<file path="config.mk">
export PLATFORM = ihp-sg13g2
export DESIGN_NAME = unified_mem_arbiter
export DESIGN_NICKNAME = d
export VERILOG_FILES = /design/src/rtl/unified_mem_arbiter.sv
export SDC_FILE = /design/constraint.sdc
export NUM_CORES = 1
export LEC_CHECK = 0
export BUFFER_PORTS_ARGS = -buffer_cell sg13g2_buf_4
export CORE_ASPECT_RATIO = 1.5
export CORE_MARGIN = 24
export CORE_UTILIZATION = 35
export CTS_CLUSTER_DIAMETER = 120
export DETAILED_ROUTE_END_ITERATION = 10
export HOLD_SLACK_MARGIN = 0.02
export PLACE_DENSITY = 0.74
export SYNTH_ARGS = -nofsm -noshare
export SYNTH_HDL_FRONTEND = slang
export SYNTH_SLANG_ARGS = --single-unit
</file>
<file path="constraint.sdc">
create_clock -name clk -period 2.6 [get_ports clk]
set_input_delay 0.26 -clock clk [delete_from_list [all_inputs] [get_ports clk]]
set_output_delay 0.26 -clock clk [all_outputs]
set_load 0.01 [all_outputs]
</file>
<file path="src/rtl/unified_mem_arbiter.sv">
// Two-master arbiter that shares one memory data port between instruction
// fetch and data load/store. A starvation counter bounds how long fetch can lose.
module unified_mem_arbiter #(
  parameter int ADDR_WIDTH   = 32,
  parameter int DATA_WIDTH   = 32,
  parameter int STARVE_LIMIT = 4
) (
  input  logic                  clk,
  input  logic                  rst,
  input  logic                  i_req,
  input  logic [ADDR_WIDTH-1:0] i_addr,
  output logic                  i_ready,
  output logic                  i_rvalid,
  output logic [DATA_WIDTH-1:0] i_rdata,
  input  logic                  d_req,
  input  logic                  d_we,
  input  logic [ADDR_WIDTH-1:0] d_addr,
  input  logic [DATA_WIDTH-1:0] d_wdata,
  input  logic [3:0]            d_be,
  input  logic [2:0]            d_load_type,
  output logic                  d_ready,
  output logic                  d_rvalid,
  output logic [DATA_WIDTH-1:0] d_rdata,
  output logic [ADDR_WIDTH-1:0] m_addr,
  output logic [DATA_WIDTH-1:0] m_wdata,
  output logic                  m_we,
  output logic [3:0]            m_be,
  output logic                  m_re,
  output logic [2:0]            m_load_type,
  input  logic [DATA_WIDTH-1:0] m_rdata,
  output logic [3:0]            dbg_starve_cnt_o
);

  localparam logic [3:0] LIMIT = 4'(STARVE_LIMIT);

  logic                  gnt_i, gnt_d;
  logic [3:0]            starve_q, starve_d;
  logic                  i_rvalid_q, d_rvalid_q;
  logic [DATA_WIDTH-1:0] i_rdata_q, d_rdata_q;

  // Handshake: req is held by the master; it is accepted in the cycle its
  // ready is high (ready is combinational, never both high, low in reset).
  always_comb begin
    gnt_i = 1'b0;
    gnt_d = 1'b0;
    if (!rst) begin
      if (i_req && (!d_req || starve_q == LIMIT)) gnt_i = 1'b1;
      else if (d_req)                               gnt_d = 1'b1;
    end
  end

  always_comb begin
    starve_d = 4'd0;
    if (i_req && !gnt_i) starve_d = (starve_q == LIMIT) ? LIMIT : starve_q + 4'd1;
  end

  always_comb begin
    m_addr      = '0;
    m_wdata     = '0;
    m_we        = 1'b0;
    m_be        = 4'b0000;
    m_re        = 1'b0;
    m_load_type = 3'b000;
    if (gnt_i) begin
      m_addr      = {i_addr[ADDR_WIDTH-1:2], 2'b00};
      m_re        = 1'b1;
      m_load_type = 3'b010;
    end else if (gnt_d) begin
      m_addr = d_addr;
      if (d_we) begin
        m_we    = 1'b1;
        m_be    = d_be;
        m_wdata = d_wdata;
      end else begin
        m_re        = 1'b1;
        m_load_type = d_load_type;
      end
    end
  end

  always_ff @(posedge clk or posedge rst) begin
    if (rst) begin
      starve_q   <= 4'd0;
      i_rvalid_q <= 1'b0;
      d_rvalid_q <= 1'b0;
      i_rdata_q  <= '0;
      d_rdata_q  <= '0;
    end else begin
      starve_q   <= starve_d;
      i_rvalid_q <= gnt_i;
      d_rvalid_q <= gnt_d;
      if (gnt_i) i_rdata_q <= m_rdata;
      // Stores acknowledge with zero data so d_rdata never leaks stale loads.
      if (gnt_d) d_rdata_q <= d_we ? '0 : m_rdata;
    end
  end

  assign i_ready          = gnt_i;
  assign d_ready          = gnt_d;
  assign i_rvalid         = i_rvalid_q;
  assign i_rdata          = i_rdata_q;
  assign d_rvalid         = d_rvalid_q;
  assign d_rdata          = d_rdata_q;
  assign dbg_starve_cnt_o = starve_q;

endmodule

</file>
# Yosys cells after proc, flatten, opt, wreduce, memory -nomap -nowiden
# Cells that the tools add are included.
dict set report classes {
  add_sub_neg 1
  n_eq_ne 1
  muxes 25
  n_reduce_logical 5
}
# op n
set op_table {}
lappend op_table {{$mux W32} 6}
lappend op_table {{$mux W4} 5}
lappend op_table {{$mux W1} 11}
lappend op_table {{$mux W3} 3}
lappend op_table {{$add A4 B1 Y4 const B} 1}
lappend op_table {{$eq A4 B3 Y1 const B} 1}
lappend op_table {{$logic_and A1 B1 Y1} 2}
lappend op_table {{$logic_not A1 Y1} 2}
lappend op_table {{$logic_or A1 B1 Y1} 1}
dict set report word_totals {
  register_bits 70
}

# Logic depth before layout (Yosys ltp)
# Gate-level depths: netlist (run 1).
dict set report logic_depth {
  ltp_word 8
  ltp_mapped 8
  depth_no_buf 4
}

# Worst setup path after synthesis (run 1)
# No wires, ideal clock.
dict set report synth_timing {
  kind {input to output}
  start {input port rst}
  end {output port m_wdata[22]}
  arrival_time_ps 2129
  required_time_ps 2340
  path_slack_ps 211
  stages 6
  cell_sequence {buf_1 > inv_1 > and4_1 > buf_4 > buf_8 > and2_1}
}
dict set report synth_between {
  elab_chain_cells 3
  elab_cells_between_ends 4
  classes_between {4 x mux}
}
# element line
set synth_rtl {}
lappend synth_rtl {{from (decl)} 9} ;# input logic rst,
lappend synth_rtl {{$mux W1} 46} ;# if (!rst) begin
lappend synth_rtl {{$mux W32} 68} ;# end else if (gnt_d) begin
lappend synth_rtl {{$mux W32 *} 64} ;# if (gnt_i) begin
lappend synth_rtl {{to (decl)} 25} ;# output logic [DATA_WIDTH-1:0] m_wdata,
# Every way passes the cells marked *; elsewhere a longest branch is shown, timed or not.

# Worst setup path in the final report (run 1)
dict set report layout_timing {
  start {register starve_q[1] (netlist: dbg_starve_cnt_o[1])}
  end {output port m_addr[26]}
}
dict set report layout_between {
  elab_chain_cells 7
  elab_cells_between_ends 9
  classes_between {1 x eq/ne; 6 x mux; 2 x reduce/logical}
}
# element line
set layout_rtl {}
lappend layout_rtl {{from (decl)} 37} ;# logic [3:0] starve_q, starve_d;
lappend layout_rtl {{from (signal assigned)} 89} ;# starve_q <= starve_d;
lappend layout_rtl {{$eq A4 B3 Y1 *} 47} ;# if (i_req && (!d_req || starve_q == LIMIT)) gnt_i = 1'b1;
lappend layout_rtl {{$logic_or A1 B1 Y1 *} 47}
lappend layout_rtl {{$logic_and A1 B1 Y1 *} 47}
lappend layout_rtl {{$mux W1} 47}
lappend layout_rtl {{$mux W1} 46}
lappend layout_rtl {{$mux W32} 68}
lappend layout_rtl {{$mux W32 *} 64}
lappend layout_rtl {{to (decl)} 24} ;# output logic [ADDR_WIDTH-1:0] m_addr,
# Marks and branches as above.

==> results of run 1 <==
## cell usage in the layout, fill, tap and decap left out, types with 2 or more instances in the layout
master	n
nand2b_1	3
o21ai_1	32
nand3b_1	2
nand4_1	31
a21oi_1	32
and2_1	38
nor4_1	2
dfrbpq_1	70
buf_1	59
nor2b_1	2
mux2_1	33
inv_1	48
nor2_1	4
nand3_1	62
buf_16	16
buf_4	282
nand2_1	3
xor2_1	2
buf_2	3
## flip-flops by register name, summed over array words and instances (netlist names)
register	count
d_rdata	32
i_rdata	32
dbg_starve_cnt_o	4
d_rvalid	1
i_rvalid	1
## stage by stage
stage	util	cells	total power [mW]	hold slack (ns)	setup slack, ns
after floorplan	-	401	1.92	0.301	0.211
after global placement	0.579	705	2.34	0.292	0.755
after detailed placement	0.579	705	2.36	0.292	0.681
after CTS	0.622	732	3.67	0.117	0.449
after global routing	0.622	732	3.77	0.118	0.276
final	0.622	732	3.65	0.143	0.453
## final cells by class
class / instances / share of cell area
Timing Repair Buffer: 344 / 0.390
Sequential cell: 70 / 0.294
Multi-Input combinational cell: 253 / 0.230
Clock buffer: 17 / 0.0642
Inverter: 38 / 0.0177
Clock inverter: 10 / 0.00466
## critical path, stage by stage (launching register included)
cell      delay (ns)
dfrbpq_1        0.23
or2_1           0.13
o21ai_1         0.33
buf_2           0.23
buf_1           0.14
buf_1           0.18
nand3_1         0.12
a21oi_1         0.11
buf_4           0.12
## report_power, final
group	switching, mW	internal [mW]
Sequential	0.0599	1.65
Combinational	0.254	0.379
Clock	0.375	0.930
Total	0.689	2.96
## cell usage after synthesis (4+ instances only)
master	number
and2_1	38
nand3_1	62
nor2_1	4
o21ai_1	32
a21oi_1	32
nand4_1	31
buf_2	6
buf_1	26
buf_4	5
dfrbpq_1	70
mux2_1	33
inv_1	38
## worst max-delay path by stage
stage	cells past startpoint	from	slack (ns)	endpoint
after floorplan	6	rst	0.21	m_wdata[22]
after global placement	6	dbg_starve_cnt_o[0]	0.75	i_rdata[23]
after detailed placement	6	dbg_starve_cnt_o[0]	0.68	i_rdata[28]
after CTS	8	dbg_starve_cnt_o[1]	0.45	m_addr[29]
after global routing	8	dbg_starve_cnt_o[1]	0.28	m_addr[26]
final	8	dbg_starve_cnt_o[1]	0.45	m_addr[26]
## logic make-up (layout without fill, tap and decap cells)
kind of cell	count (synthesis)	after routing	synth area share
xor+xnor	3	3	0.00650
flops	70	70	0.512
compound gates	66	66	0.0907
mux	33	33	0.0893
simple gates	151	151	0.214
buf+inv	78	409	0.0885
## routing by layer
| metal | vias to the layer above | global-route usage | part of all wire | wire [um] |
|---|---|---|---|---|
| Metal1 | 2098 | - | - | - |
| Metal2 | 1958 | 0.245 | 0.50 | 12900 |
| Metal5 | - | 0 | 0.000039 | 1 |
| Metal3 | 124 | 0.160 | 0.47 | 12200 |
| Metal4 | 2 | 0.00216 | 0.025 | 635 |
==> flow_metrics.env, run 1 <==
export IMPL_power_density_mw_per_mm2=312
export IMPL_postRouteAntennaNets=0
export IMPL_cts_resized=0
export IMPL_cp_max_fo=8
export IMPL_via_per_inst=5.71
export IMPL_drv_fanout=1
export IMPL_r2r_slack_ns=0.70
export IMPL_critPathLaunchType="flip-flop"
export IMPL_finalClockSkew_ns=0.00534
export IMPL_cts_tree="built"
export IMPL_diodes=0
export IMPL_nets=864
export IMPL_synth_warnings=1
export IMPL_setup_viol=0
export IMPL_min_from="m_rdata[11]"
export IMPL_maxCapViolCount=0
export IMPL_die_w_um=161
export IMPL_end_kind="primary output"
export IMPL_p_leak_nw=561
export IMPL_gr_usage_all_layers=0.0995
export IMPL_multi_input_area_sq_mm=0.00268
export IMPL_n_tap_cell=0
export IMPL_syn_num_nets=541
export IMPL_vdd_drop_max_mv=5.00
export IMPL_ys_seq_area_frac=0.512
export IMPL_setup_tns_ns=0
export IMPL_dp_hpwl_um=22400
export IMPL_synth_top_cell_area_share=0.512
export IMPL_post_drt_wl_per_cell_um=35.2
export IMPL_globalRouteOverflowTotal=0
export IMPL_reg2reg_from="dbg_starve_cnt_o[1]"
export IMPL_slew_headroom=0.839
export IMPL_placed_cell_area_sq_mm=0.0109
export IMPL_initial_utilization=0.357
export IMPL_holdPathStages=3
export IMPL_fmax_mhz=466
export IMPL_die_area_sq_mm=0.0350
export IMPL_grt_max_degree=17
export IMPL_hold_end="d_rdata[11]"
export IMPL_synth_distinct_cells=26
export IMPL_dr_total_vias=4182
export IMPL_status="finished, violations left"
export IMPL_hold_viol=0
export IMPL_rsz0062_at_grt="no"
export IMPL_drt_pass1_iter_count=4
export IMPL_num_io_pins=285
export IMPL_place_congestion=0.730
export IMPL_worstReg2RegEnd="i_rdata[20]"
export IMPL_cts_sinks=70
export IMPL_port_buffers=282
export IMPL_syn_to_final_growth_pct=74.1
export IMPL_row_count=44
export IMPL_violations="max-fanout violations"
export IMPL_drive_above_1_share=0.414
export IMPL_synthCells=401
export IMPL_seq_area_sq_mm=0.00343
export IMPL_worst_ep_arrival_time_ns=1.89
export IMPL_root_buffer="buf_8"
export IMPL_h_tree_depth=4
export IMPL_fill_cells=937
export IMPL_antenna_found_initial=0
export IMPL_grt_pass1_wl_um=37400
export IMPL_numCtsBuffers=17
export IMPL_clk_latency_ns=0.29
export IMPL_syn_avg_cell_area_sq_um=16.7
export IMPL_crit_type="flip-flop to primary output"
export IMPL_cts_setup_buffers=0
export IMPL_grt_pass1_vias=4312
export IMPL_min_path_type="primary input to flip-flop"
export IMPL_clk_pin_slew_worst_paths_ns=0.03
export IMPL_fin_crit_sh=0.826
export IMPL_ys_ff_latch=70
export IMPL_ys_flop_type="dfrbpq_1"
export IMPL_worst_pin_slew_ns=0.404
export IMPL_critPathRequiredTime_ns=2.34
export IMPL_synth_area_leaders="dfrbpq_1 (51%), mux2_1 (8.9%), nand3_1 (8.4%)"
export IMPL_finalInstanceArea_sq_mm=0.0117
export IMPL_cts_buffer_depth=2
export IMPL_drc=0
export IMPL_dr_first_iter_drc_count=253
export IMPL_slew_violations=0
export IMPL_syn_area_sq_mm=0.00670
export IMPL_die_h_um=218
export IMPL_period_minus_slack_ns=2.15
export IMPL_r2r_cells=6
export IMPL_core_area_sq_mm=0.0188
export IMPL_cts_hold_buf=0
export IMPL_yosysTopAreaCell="dfrbpq_1"
export IMPL_wl_um=25800
Note: power is estimated with default switching activity, not from simulation.
==> inputs of run 2 (changes only) <==
==> constraint.sdc (replaced) <==
create_clock -name clk -period 2.1 [get_ports clk]
set_input_delay 0.21 -clock clk [delete_from_list [all_inputs] [get_ports clk]]
set_output_delay 0.21 -clock clk [all_outputs]
set_load 0.01 [all_outputs]
==> run 2 against run 1 <==
The run still ends with max-fanout violations unresolved. Die area unchanged. Critical path type unchanged. Utilization is 0.20 points higher. Register-to-register slack worse by 0.23 ns. Clock power rose by 24%.
==> flow_metrics.env, run 2 (synthesis results as in run 1) <==
export IMPL_cts_tree="built"
export IMPL_n_tap_cell=0
export IMPL_postRouteAntennaNets=0
export IMPL_finalClockSkew_ns=0.00787
export IMPL_root_buffer="buf_8"
export IMPL_power_density_mw_per_mm2=386
export IMPL_p_leak_nw=564
export IMPL_critPathRequiredTime_ns=1.89
export IMPL_crit_slowest_cell="o21ai_1"
export IMPL_wl_metal2_um=12200
export IMPL_gr_usage_all_layers=0.0933
export IMPL_hold_end="d_rdata[12]"
export IMPL_crit_buf_inv=3
export IMPL_crit_type="flip-flop to primary output"
export IMPL_fmax_mhz=522
export IMPL_h_tree_depth=4
export IMPL_die_w_um=161
export IMPL_fin_cells=735
export IMPL_critPathLaunchType="flip-flop"
export IMPL_r2r_slack_ns=0.47
export IMPL_cp_top_family="compound AO/OA/AOI/OAI gates"
export IMPL_slew_violations=0
export IMPL_via_per_inst=5.65
export IMPL_wl_metal3_um=12000
export IMPL_final_cell_mix="buf_4 (282), dfrbpq_1 (70), nand3_1 (62), buf_1 (62), inv_1 (47)"
export IMPL_cts_setup_buffers=0
export IMPL_numCtsBuffers=17
export IMPL_clk_latency_ns=0.30
export IMPL_fill_cells=942
export IMPL_wl_um=24500
export IMPL_diodes=0
export IMPL_cts_resized=0
export IMPL_syn_to_final_growth_pct=74.6
export IMPL_worst_ep_arrival_time_ns=1.71
export IMPL_fin_crit_sh=0.913
export IMPL_dr_first_iter_drc_count=174
export IMPL_dp_hpwl_um=21300
export IMPL_end_kind="primary output"
export IMPL_status="finished, violations left"
export IMPL_die_area_sq_mm=0.0350
export IMPL_setup_viol=0
export IMPL_dr_total_vias=4155
export IMPL_port_buffers=282
export IMPL_maxCapViolCount=0
export IMPL_clk_pin_slew_worst_paths_ns=0.03
export IMPL_holdPathStages=3
export IMPL_setup_tns_ns=0
export IMPL_slowest_delay_ns=0.36
export IMPL_fin_total_pwr_mw=4.52
export IMPL_cts_buffer_depth=2
export IMPL_cpMostUsedCell="buf_1"
export IMPL_r2r_cells=6
export IMPL_post_place_ws_ns=0.428
export IMPL_dr_max_layer_used="Metal4"
export IMPL_rsz0062_at_grt="no"
export IMPL_num_io_pins=285
export IMPL_vdd_drop_max_mv=5.19
export IMPL_die_h_um=218
export IMPL_drt_pass1_iter_count=4
export IMPL_reg2reg_from="dbg_starve_cnt_o[1]"
export IMPL_place_congestion=0.658
export IMPL_initial_utilization=0.357
export IMPL_grt_pass1_vias=4161
export IMPL_worst_pin_slew_ns=0.444
export IMPL_hold_viol=0
export IMPL_crit_chain="or2_1, o21ai_1, buf_1, buf_1, nand3_1, a21oi_1, buf_4"
export IMPL_row_count=44
export IMPL_period_minus_slack_ns=1.92
export IMPL_min_from="m_rdata[12]"
export IMPL_placedCellCount=708
export IMPL_cts_hold_buf=0
export IMPL_antenna_found_initial=0
export IMPL_nets=867
export IMPL_grt_pass1_wl_um=34900
export IMPL_final_common_cell="buf_4"
export IMPL_drc=0
export IMPL_post_drt_wl_per_cell_um=33.4
export IMPL_drive_above_1_share=0.414
export IMPL_drv_fanout=1
export IMPL_violations="max-fanout violations"
export IMPL_worstReg2RegEnd="i_rdata[28]"
export IMPL_slew_headroom=0.823
export IMPL_globalRouteOverflowTotal=0
export IMPL_dr_wl_metal4_um=397
export IMPL_core_area_sq_mm=0.0188
export IMPL_min_path_type="primary input to flip-flop"
export IMPL_cts_sinks=70
export IMPL_grt_max_degree=17
export IMPL_worst_slack_ns=0.184
export IMPL_cp_max_fo=8
==> run 2: cell types whose count changed in the layout (fill, tap and decap cells not counted) <==
cell,delta
buf_1,+3
buf_2,-1
buf_8,+1
inv_1,-1
inv_2,+1
==> run 2: area by class of cell <==
cell class	count	area, sq um	area share
sequential	70	3430	0.293
clock buffer	17	749	0.0640
clock inverter	10	54.4	0.00465
timing repair buffer	347	4580	0.392
inverter	38	209	0.0178
multi-input combinational	253	2680	0.229
==> run 2: report_power, final <==
group	switching, mW	total, mW	internal (mW)
clock	0.465	1.62	1.15
combinational	0.314	0.786	0.471
sequential	0.0745	2.11	2.04
==> run 2: metrics by stage <==
stage	hold WS (ns)	utilization	cell area [sq um]
finish	0.0914	0.624	11700
global route	0.0586	0.624	11700
CTS	0.0624	0.624	11700
detailed placement	0.292	0.581	10900
global placement	0.293	0.581	10900
floorplan	0.301	-	6710
==> run 2: worst max path at each step <==
stage	cells after the start	slack (ns)	start	to
finish	7	0.18	dbg_starve_cnt_o[1]	m_addr[4]
floorplan	6	0.40	rst	m_wdata[22]
global placement	7	0.46	d_req	i_rdata[16]
detailed placement	7	0.43	d_req	i_rdata[28]
CTS	7	0.17	dbg_starve_cnt_o[2]	m_addr[4]
global route	7	0.003	dbg_starve_cnt_o[1]	m_addr[4]
==> run 2: worst min-delay path: cells and delay by family <==
family                 cells  cell delay (ns)
buffers and inverters      1             0.06
AOI/OAI and AO/OA          1             0.04
and+or+nand+nor            1             0.04
==> run 2: per-layer routing <==
| layer | up-vias | GRT usage |
|---|---|---|
| Metal3 | 95 | 0.154 |
| Metal2 | 1958 | 0.227 |
| Metal5 | - | 0 |
| Metal1 | 2102 | - |
| Metal4 | 0 | 0 |
==> inputs of run 3 (changes only) <==
--- a/config.mk
+++ b/config.mk
@@ -5,6 +5,7 @@
 export SDC_FILE = /design/constraint.sdc
 export NUM_CORES = 1
 export LEC_CHECK = 0
+export ABC_AREA = 1
 export BUFFER_PORTS_ARGS = -buffer_cell sg13g2_buf_4
 export CORE_ASPECT_RATIO = 1.5
 export CORE_MARGIN = 24
==> constraint.sdc (replaced) <==
create_clock -name clk -period 2.2 [get_ports clk]
set_input_delay 0.22 -clock clk [delete_from_list [all_inputs] [get_ports clk]]
set_output_delay 0.22 -clock clk [all_outputs]
set_load 0.01 [all_outputs]
==> run 3 against run 2 <==
The flow still finishes with violations (max-fanout violations). Non-clock buffer count shrank 14. Design area fell by 1.2%. Combinational power decreased by 9.4%. Area after synthesis increased by 0.60%. Synthesized cell count rose by 13%. Critical path depth is 5 higher. Clock skew is 0.0037 ns lower. Flip-flop and latch count unchanged. Register-to-register slack better by 0.21 ns. Global-route usage grew 0.090 points. Hold slack gained 0.013 ns. Critical path type unchanged.
==> flow_metrics.env, run 3 <==
export IMPL_drc=0
export IMPL_nets=918
export IMPL_cpMostUsedCell="nand2_2"
export IMPL_rsz0062_at_grt="no"
export IMPL_cts_setup_buffers=0
export IMPL_critPathLaunchType="flip-flop"
export IMPL_crit_chain="inv_2, nor2_2, nand2_2, nand2_2, nand2_2, nand2_2, nor2_2, inv_4, buf_1, buf_1, nor2b_2, buf_4"
export IMPL_min_path_type="primary input to flip-flop"
export IMPL_numCtsBuffers=17
export IMPL_period_minus_slack_ns=1.81
export IMPL_synth_area_leaders="dfrbpq_1 (51%), nand2_1 (14%), o21ai_1 (13%)"
export IMPL_syn_to_final_growth_pct=71.5
export IMPL_die_area_sq_mm=0.0352
export IMPL_cp_max_fo=8
export IMPL_whs_ns=0.105
export IMPL_diodes=0
export IMPL_die_h_um=218
export IMPL_via_per_inst=4.98
export IMPL_place_congestion=0.686
export IMPL_power_density_mw_per_mm2=369
export IMPL_port_buffers=282
export IMPL_final_util=0.614
export IMPL_gr_usage_all_layers=0.0942
export IMPL_finalClockSkew_ns=0.00414
export IMPL_crit_buf_inv=5
export IMPL_globalRouteOverflowTotal=0
export IMPL_root_buffer="buf_8"
export IMPL_vdd_drop_max_mv=3.92
export IMPL_final_common_cell="buf_4"
export IMPL_cts_tree="built"
export IMPL_slew_headroom=0.878
export IMPL_cts_hold_buf=0
export IMPL_p_leak_nw=567
export IMPL_slowest_delay_ns=0.26
export IMPL_worst_ep_arrival_time_ns=1.59
export IMPL_worst_slack_ns=0.386
export IMPL_violations="max-fanout violations"
export IMPL_path_depth=12
export IMPL_die_w_um=161
export IMPL_ys_flop_type="dfrbpq_1"
export IMPL_final_cell_mix="buf_4 (282), nand2_1 (134), o21ai_1 (94)"
export IMPL_drv_fanout=1
export IMPL_grt_pass1_vias=4140
export IMPL_r2r_cells=12
export IMPL_synth_common_cells="nand2_1 (134), o21ai_1 (94), dfrbpq_1 (70), inv_1 (69), nor2b_2 (30)"
export IMPL_worst_pin_slew_ns=0.306
export IMPL_end_kind="primary output"
export IMPL_clk_pin_slew_worst_paths_ns=0.03
export IMPL_drive_above_1_share=0.433
export IMPL_h_tree_depth=4
export IMPL_postRouteAntennaNets=0
export IMPL_cp_top_family="buffers and inverters"
export IMPL_synth_warnings=1
export IMPL_crit_type="flip-flop to primary output"
export IMPL_yosysTopAreaCell="dfrbpq_1"
export IMPL_post_place_ws_ns=0.637
export IMPL_cts_buffer_depth=2
export IMPL_crit_slowest_cell="buf_1"
export IMPL_syn_num_nets=594
export IMPL_fill_cells=1006
export IMPL_syn_area_sq_mm=0.00674
export IMPL_post_drt_wl_per_cell_um=31.2
export IMPL_synthMostInstantiatedCell="nand2_1"
export IMPL_n_tap_cell=0
export IMPL_syn_avg_cell_area_sq_um=14.9
export IMPL_wl_um=24500
export IMPL_synth_top_cell_area_share=0.508
export IMPL_dp_hpwl_um=21700
export IMPL_synthCells=454
export IMPL_hold_viol=0
export IMPL_critPathRequiredTime_ns=1.98
export IMPL_drt_pass1_iter_count=4
export IMPL_grt_pass1_wl_um=35100
export IMPL_fmax_mhz=551
export IMPL_slew_violations=0
export IMPL_maxCapViolCount=0
export IMPL_setup_tns_ns=0
export IMPL_finalInstanceArea_sq_mm=0.0116
export IMPL_holdPathStages=3
export IMPL_num_io_pins=285
export IMPL_initial_utilization=0.358
export IMPL_ys_seq_area_frac=0.508
export IMPL_setup_viol=0
export IMPL_status="finished, violations left"
export IMPL_synth_distinct_cells=20
export IMPL_dr_first_iter_drc_count=154
export IMPL_antenna_found_initial=0
export IMPL_row_count=44
export IMPL_ys_ff_latch=70
export IMPL_dr_total_vias=3918
export IMPL_placed_cell_area_sq_mm=0.0108
export IMPL_core_area_sq_mm=0.0188
export IMPL_clk_latency_ns=0.29
export IMPL_fin_crit_sh=0.824
export IMPL_cts_resized=0
export IMPL_grt_max_degree=17
export IMPL_cts_sinks=70
-- run 3: logic make-up after synthesis --
group	count (synthesis)	share of synthesized area
AO/OA/AOI/OAI	95	0.128
XOR/XNOR	2	0.00430
buffers and inverters	99	0.124
flip-flops	70	0.508
AND/OR/NAND/NOR	188	0.235
-- run 3: power breakdown --
part	switching (mW)	internal, mW	total [mW]
Combinational	0.301	0.411	0.712
Sequential	0.0658	1.94	2.00
Clock	0.448	1.10	1.55
Total	0.814	3.45	4.26
-- run 3: area by class of cell --
class | instances | area, sq um | share of cell area
clock inverter | 10 | 54.4 | 0.00471
sequential | 70 | 3430 | 0.296
multi-input combinational | 285 | 2480 | 0.214
clock buffer | 17 | 749 | 0.0648
timing repair buffer | 333 | 4470 | 0.386
inverter | 71 | 394 | 0.0340
-- run 3: routing by layer --
metal   routed length, um  global-route usage
Metal2              12900               0.230
Metal5                  0                   0
Metal3              11500               0.153
Metal4                162             0.00140
-- run 3: metrics by stage --
stage,std cells,power (mW)
after floorplan,454,2.25
after global placement,759,2.72
after detailed placement,759,2.74
after CTS,786,4.31
after global routing,786,4.41
final,786,4.26
-- run 3: path summary, 6_finish.rpt --
path,startpoint,slack [ns],endpoint
min,m_rdata[21],0.10,i_rdata[21]
min in group asynchronous,rst,0.30,i_rdata[4]
max,dbg_starve_cnt_o[2],0.39,m_wdata[1]
max reg2reg,dbg_starve_cnt_o[2],0.68,d_rdata[9]
max in group asynchronous,rst,1.18,d_rdata[19]
min reg2reg,d_rdata[18],0.29,d_rdata[18]
-- run 3: worst min-delay path, cell delays in order --
cell,delay [ns]
buf_4,0.06
inv_1,0.03
o21ai_1,0.05
